--- config.mk ---
export PLATFORM = asap7
export DESIGN_NAME = player_damage_controller
export DESIGN_NICKNAME = d
export VERILOG_FILES = /design/src/rtl/player_damage_controller_pkg.sv /design/src/rtl/invuln_timer.sv /design/src/rtl/player_damage_controller.sv
export SDC_FILE = /design/constraint.sdc
export NUM_CORES = 1
export LEC_CHECK = 0
export ABC_AREA = 1
export BUFFER_PORTS_ARGS = -buffer_cell BUFx2_ASAP7_75t_R
export CAP_MARGIN = 20
export CORE_MARGIN = 0.75
export CORE_UTILIZATION = 56
export CORNER = TC
export DETAILED_ROUTE_END_ITERATION = 8
export PLACE_DENSITY = 0.78
export SLEW_MARGIN = 5
export SYNTH_ARGS = -nofsm -noshare
export SYNTH_HDL_FRONTEND = slang
export SYNTH_SLANG_ARGS = --single-unit
--- constraint.sdc ---
# times in ps, capacitances in fF
create_clock -name clk -period 770 [get_ports clk]
set_input_delay 115.5 -clock clk [delete_from_list [all_inputs] [get_ports clk]]
set_output_delay 115.5 -clock clk [all_outputs]
set_load 2 [all_outputs]
--- src/rtl/player_damage_controller_pkg.sv ---
// rtl/player_damage_controller_pkg.sv - shared game-engine constants for player damage handling
//
// Purpose: FSM state encoding, default hit-point/timing constants and the
//          saturating hit-point arithmetic used by player_damage_controller.
// Ports:   none (package).
package player_damage_controller_pkg;

  typedef enum logic [1:0] {
    ST_IDLE   = 2'd0,
    ST_ALIVE  = 2'd1,
    ST_INVULN = 2'd2,
    ST_DEAD   = 2'd3
  } state_t;

  localparam int DEF_MAX_HP    = 20;
  localparam int DEF_INVULN_CS = 100;
  localparam int DEF_BLINK_CS  = 10;

  // Subtract damage, clamping at zero instead of wrapping.
  function automatic logic [7:0] hp_after_hit(input logic [7:0] hp, input logic [7:0] dmg);
    return (dmg >= hp) ? 8'd0 : (hp - dmg);
  endfunction

  // Add heal with a 9-bit sum so a large heal cannot wrap before the cap.
  function automatic logic [7:0] hp_after_heal(input logic [7:0] hp, input logic [7:0] amt,
                                               input logic [7:0] max_hp);
    logic [8:0] sum;
    sum = {1'b0, hp} + {1'b0, amt};
    return (sum > {1'b0, max_hp}) ? max_hp : sum[7:0];
  endfunction

endpackage

--- src/rtl/invuln_timer.sv ---
// rtl/invuln_timer.sv - invulnerability countdown and blink generator
//
// Purpose: counts INVULN_CS centi-ticks after load, toggling blink every
//          BLINK_CS ticks from load and forcing blink low at expiry.
// Ports:   clk, clk_reset (async active-low), load (start window, blink=1),
//          centi_tick (10 ms pulse), done (tick that expires the window),
//          blink (registered display hide flag).
module invuln_timer
  import player_damage_controller_pkg::*;
#(
  parameter int INVULN_CS = DEF_INVULN_CS,
  parameter int BLINK_CS  = DEF_BLINK_CS
) (
  input  logic clk,
  input  logic clk_reset,
  input  logic load,
  input  logic centi_tick,
  output logic done,
  output logic blink
);

  localparam logic [7:0] INVULN_V   = 8'(INVULN_CS);
  localparam logic [7:0] BLINK_LAST = 8'(BLINK_CS - 1);

  logic [7:0] remain;
  logic [7:0] phase;

  // Combinational so the controller leaves INVULN on the same edge the count reaches zero.
  assign done = centi_tick && !load && (remain == 8'd1);

  always_ff @(posedge clk or negedge clk_reset) begin
    if (!clk_reset) begin
      remain <= 8'd0;
      phase  <= 8'd0;
      blink  <= 1'b0;
    end else if (load) begin
      remain <= INVULN_V;
      phase  <= 8'd0;
      blink  <= 1'b1;
    end else if (centi_tick && (remain != 8'd0)) begin
      remain <= remain - 8'd1;
      if (remain == 8'd1) begin
        phase <= 8'd0;
        blink <= 1'b0;
      end else if (phase == BLINK_LAST) begin
        phase <= 8'd0;
        blink <= ~blink;
      end else begin
        phase <= phase + 8'd1;
      end
    end
  end

endmodule

--- src/rtl/player_damage_controller.sv ---
// rtl/player_damage_controller.sv - player hit-point FSM with invulnerability window
//
// Purpose: tracks player hit points, accepts damage from trigger overlaps,
//          applies heals, runs an invulnerability window after each hit.
// Ports:   clk, clk_reset (async active-low), centi_tick, game_start,
//          is_trigger_player/trigger_damage (damage source), heal_valid/heal_amount,
//          player_hp, is_invulnerable, player_dead, hit_pulse, player_blink (all registered).
module player_damage_controller
  import player_damage_controller_pkg::*;
#(
  parameter int MAX_HP    = DEF_MAX_HP,
  parameter int INVULN_CS = DEF_INVULN_CS,
  parameter int BLINK_CS  = DEF_BLINK_CS
) (
  input  logic       clk,
  input  logic       clk_reset,
  input  logic       centi_tick,
  input  logic       game_start,
  input  logic       is_trigger_player,
  input  logic [7:0] trigger_damage,
  input  logic       heal_valid,
  input  logic [7:0] heal_amount,
  output logic [7:0] player_hp,
  output logic       is_invulnerable,
  output logic       player_dead,
  output logic       hit_pulse,
  output logic       player_blink
);

  localparam logic [7:0] MAX_HP_V = 8'(MAX_HP);

  state_t     state;
  logic       hit_ok;
  logic [7:0] hit_hp;
  logic [7:0] heal_hp;
  logic       timer_load;
  logic       timer_done;

  always_comb begin
    hit_ok     = (state == ST_ALIVE) && is_trigger_player && (trigger_damage != 8'd0);
    hit_hp     = hp_after_hit(player_hp, trigger_damage);
    heal_hp    = hp_after_heal(player_hp, heal_amount, MAX_HP_V);
    // A fatal hit goes straight to DEAD, so the window only starts on survivable hits.
    timer_load = hit_ok && (hit_hp != 8'd0);
  end

  invuln_timer #(
    .INVULN_CS(INVULN_CS),
    .BLINK_CS (BLINK_CS)
  ) u_invuln_timer (
    .clk       (clk),
    .clk_reset (clk_reset),
    .load      (timer_load),
    .centi_tick(centi_tick),
    .done      (timer_done),
    .blink     (player_blink)
  );

  always_ff @(posedge clk or negedge clk_reset) begin
    if (!clk_reset) begin
      state           <= ST_IDLE;
      player_hp       <= MAX_HP_V;
      is_invulnerable <= 1'b0;
      player_dead     <= 1'b0;
      hit_pulse       <= 1'b0;
    end else begin
      hit_pulse <= hit_ok;
      case (state)
        ST_IDLE, ST_DEAD: begin
          if (game_start) begin
            state       <= ST_ALIVE;
            player_hp   <= MAX_HP_V;
            player_dead <= 1'b0;
          end
        end
        ST_ALIVE: begin
          // Hit has priority; a same-cycle heal is dropped.
          if (hit_ok) begin
            player_hp <= hit_hp;
            if (hit_hp == 8'd0) begin
              state       <= ST_DEAD;
              player_dead <= 1'b1;
            end else begin
              state           <= ST_INVULN;
              is_invulnerable <= 1'b1;
            end
          end else if (heal_valid) begin
            player_hp <= heal_hp;
          end
        end
        ST_INVULN: begin
          if (heal_valid) begin
            player_hp <= heal_hp;
          end
          if (timer_done) begin
            state           <= ST_ALIVE;
            is_invulnerable <= 1'b0;
          end
        end
        default: state <= ST_IDLE;
      endcase
    end
  end

endmodule

==> impl_metrics.toml <==
[synthesis]
async_flop_share = 1.00
ys_types = 34
syn-instance-count = 322
synthTopCellsByCount = "56 x INVx1, 40 x NAND2x1, 39 x NOR2x1"
synth_top_cell_by_area = "DFFASRHQNx1"
synth_top_cell_area_share = 0.287
ys_ff_latch = 30
yosys_warnings = 1
avgSynthCellArea_um2 = 0.123
synth.cell_area_um2 = 39.6
yosysSeqAreaShare = 0.287
synthTopCellsByArea = "DFFASRHQNx1 29%, NAND2x1 8.8%, NOR2x1 8.6%, AOI21x1 6.8%, INVx1 6.2%"
ys.flop_type = "DFFASRHQNx1"
synth_most_common_cell = "INVx1"

[critical_path]
r2r_slack_ps = 319
crit_path_end_kind = "flop"
r2r-start = "player_hp[1]"
crit_required_ps = 802
path_max_fanout = 15
critical_path_class = "reg -> reg"
worstPathArrival_ps = 483
reg2reg_to = "u_invuln_timer.phase[3]"
startpoint_type = "flop"
reg2reg_depth = 10

[placement]
postPlaceCellArea_um2 = 44.4
port_buffers = 33
dp_hpwl_um = 525
gp_congestion = 0.583

[timing]
whs_ps = 57.0
slew_viol_final = 0
skew_ps = 4.86
setup-tns-final_ps = 0
period_share = 0.586
tightestPinTransition_ps = 133
fin_crit_ps = 451
fmax_mhz = 2220
setup_viol = 0
report.final.hold_viol_count = 0
rsz0062_at_grt = "false"
slew_headroom = 0.586

[clocking]
cts_inserted_buffers = 5
cts_tree = "built"
postCtsSetupBuffers = 0
cts_sinks = 30
clock_latency_ps = 52
htree_levels = 2
cts_hold_buf = 0
cts_resized = 0
cts.path.max_buffers = 2
clkTransAtPathRegs_ps = 31
cts_root_buffer = "BUFx2"

[pwr]
irDropWorstVdd_uv = 1380
p_per_area_nw_per_um2 = 6240
p_total_mw = 0.282
p_leak_nw = 30.8

[floorplanning]
die_h_um = 9.91
core_area_um2 = 67.8
die_w_um = 9.91
rows = 30
start_util = 0.585
dieArea_um2 = 98.3
io_pins = 34

[cells_and_area]
drive_gt1_frac = 0.258
n_antenna_cell = 0
area_delta_synth_final_pct = 14.2
nets = 411
final_cell_area_um2 = 45.3
utilization = 0.668
fillers = 379

[grt]
gr-total-overflow = 0
grt_pass1_wl_um = 1090
grt_pass1_vias = 2607
grt_max_degree = 31
grt_usage = 0.0841

[routing]
routedWlPerCell_um = 1.41
wl_m3_um = 307
via_count = 2710
wirelength_um = 631
ant_nets = 0
vias_per_cell = 6.06
dr.pass1.iters = 2
wl_m2_um = 255
drc = 0
route.m4.wl_um = 47
drt_iter0_drc = 32

[status]
status = "complete, no violations"

[hold_path]
hp-class = "reg -> reg"
min_path_cells = 1
hold_end = "state[1]"
hold_start = "state[1]"

[flow_run]
maxCapViolations = 0
## flip-flops by register name (all words and copies together) (netlist names)
register	cells
is_invulnerable	1
player_hp	8
u_invuln_timer.blink	1
u_invuln_timer.remain	8
state	2
hit_pulse	1
u_invuln_timer.phase	8
player_dead	1
## per-stage QoR
step | setup WS (ps) | std cells
2_1_floorplan | 385 | 351
6_report | 319 | 447
3_3_place_gp | 314 | 439
4_1_cts | 322 | 447
5_1_grt | 296 | 447
3_5_place_dp | 304 | 439
## layout make-up
type                    instances  area [um2]  area share
multi-input cells             222        24.6       0.543
flip-flops and latches         30        11.4       0.251
inverters                      64        2.99      0.0660
repair buffers                 33        2.41      0.0532
well taps                      60        1.75      0.0387
tie cells                      30        1.31      0.0290
clock buffers                   7       0.744      0.0164
clock inverters                 1      0.0875     0.00193
## cells in the final DEF, fill, tap and decap left out, types with 2 or more instances in the layout
| cell | netlist | routed |
|---|---|---|
| INVx1 | 56 | 56 |
| NAND2x1 | 40 | 40 |
| NOR2x1 | 39 | 39 |
| BUFx2 | 2 | 38 |
| DFFASRHQNx1 | 30 | 30 |
| TIEHIx1 | 1 | 30 |
| AOI21x1 | 23 | 23 |
| OAI21x1 | 20 | 20 |
| XOR2x2 | 13 | 13 |
| OA21x2 | 9 | 9 |
| AO21x1 | 9 | 9 |
| XNOR2x2 | 8 | 8 |
| NAND2x2 | 7 | 7 |
| AND2x2 | 7 | 7 |
| OR3x1 | 7 | 7 |
| INVx2 | 6 | 6 |
| AND3x1 | 6 | 6 |
| NOR2x2 | 5 | 5 |
| AND4x1 | 5 | 5 |
| NAND3x1 | 5 | 5 |
| OR4x1 | 4 | 4 |
| OAI22x1 | 3 | 3 |
| NOR3x1 | 3 | 3 |
| FAx1 | 3 | 3 |
| MAJx2 | 2 | 2 |
## per-layer routing
layer | track usage | share of wire | vias to the layer above
M7 | 0 | 0 | -
M6 | 0 | 0 | 0
M5 | 0.0238 | 0.033 | 0
M4 | 0.0161 | 0.074 | 22
M3 | 0.171 | 0.49 | 125
M2 | 0.198 | 0.40 | 1458
M1 | - | - | 1105
## worst max-delay path by stage
stage | start | end | slack, ps | cells after the start
after floorplan | player_hp[1] | u_invuln_timer.phase[2] | 385 | 11
final | player_hp[1] | u_invuln_timer.phase[3] | 319 | 10
after global placement | trigger_damage[1] | u_invuln_timer.phase[5] | 314 | 11
after global routing | player_hp[1] | u_invuln_timer.phase[6] | 296 | 10
after CTS | player_hp[1] | u_invuln_timer.phase[3] | 322 | 10
after detailed placement | trigger_damage[1] | u_invuln_timer.phase[3] | 304 | 11
## critical path: stages (launching register included)
cell and delay (ps):
DFFASRHQNx1 81, INVx1 42, FAx1 49, INVx1 20, AOI21x1 22, NOR2x1 21
OAI21x1 38, NOR2x2 51, NOR2x2 65, NAND2x1 22, OAI21x1 11
## where the power goes
| part | switching (mW) | internal [mW] | total, mW | leakage [nW] |
|---|---|---|---|---|
| Clock | 0.0169 | 0.0169 | 0.0338 | 0.989 |
| Sequential | 0.0184 | 0.0603 | 0.0788 | 4.96 |
| Combinational | 0.0965 | 0.0731 | 0.170 | 24.9 |
## logic make-up (layout without fill, tap and decap cells)
group / after synthesis / after routing / share of synthesized area
adder cells (fa/ha/maj): 5 / 5 / 0.0221
other: 1 / 30 / 0.00110
XOR/XNOR: 21 / 21 / 0.0850
flip-flops: 30 / 30 / 0.287
buffers and inverters: 69 / 105 / 0.0916
AND/OR/NAND/NOR: 129 / 129 / 0.321
AO/OA/AOI/OAI: 67 / 67 / 0.192
Power figures use the tool's default switching activity.
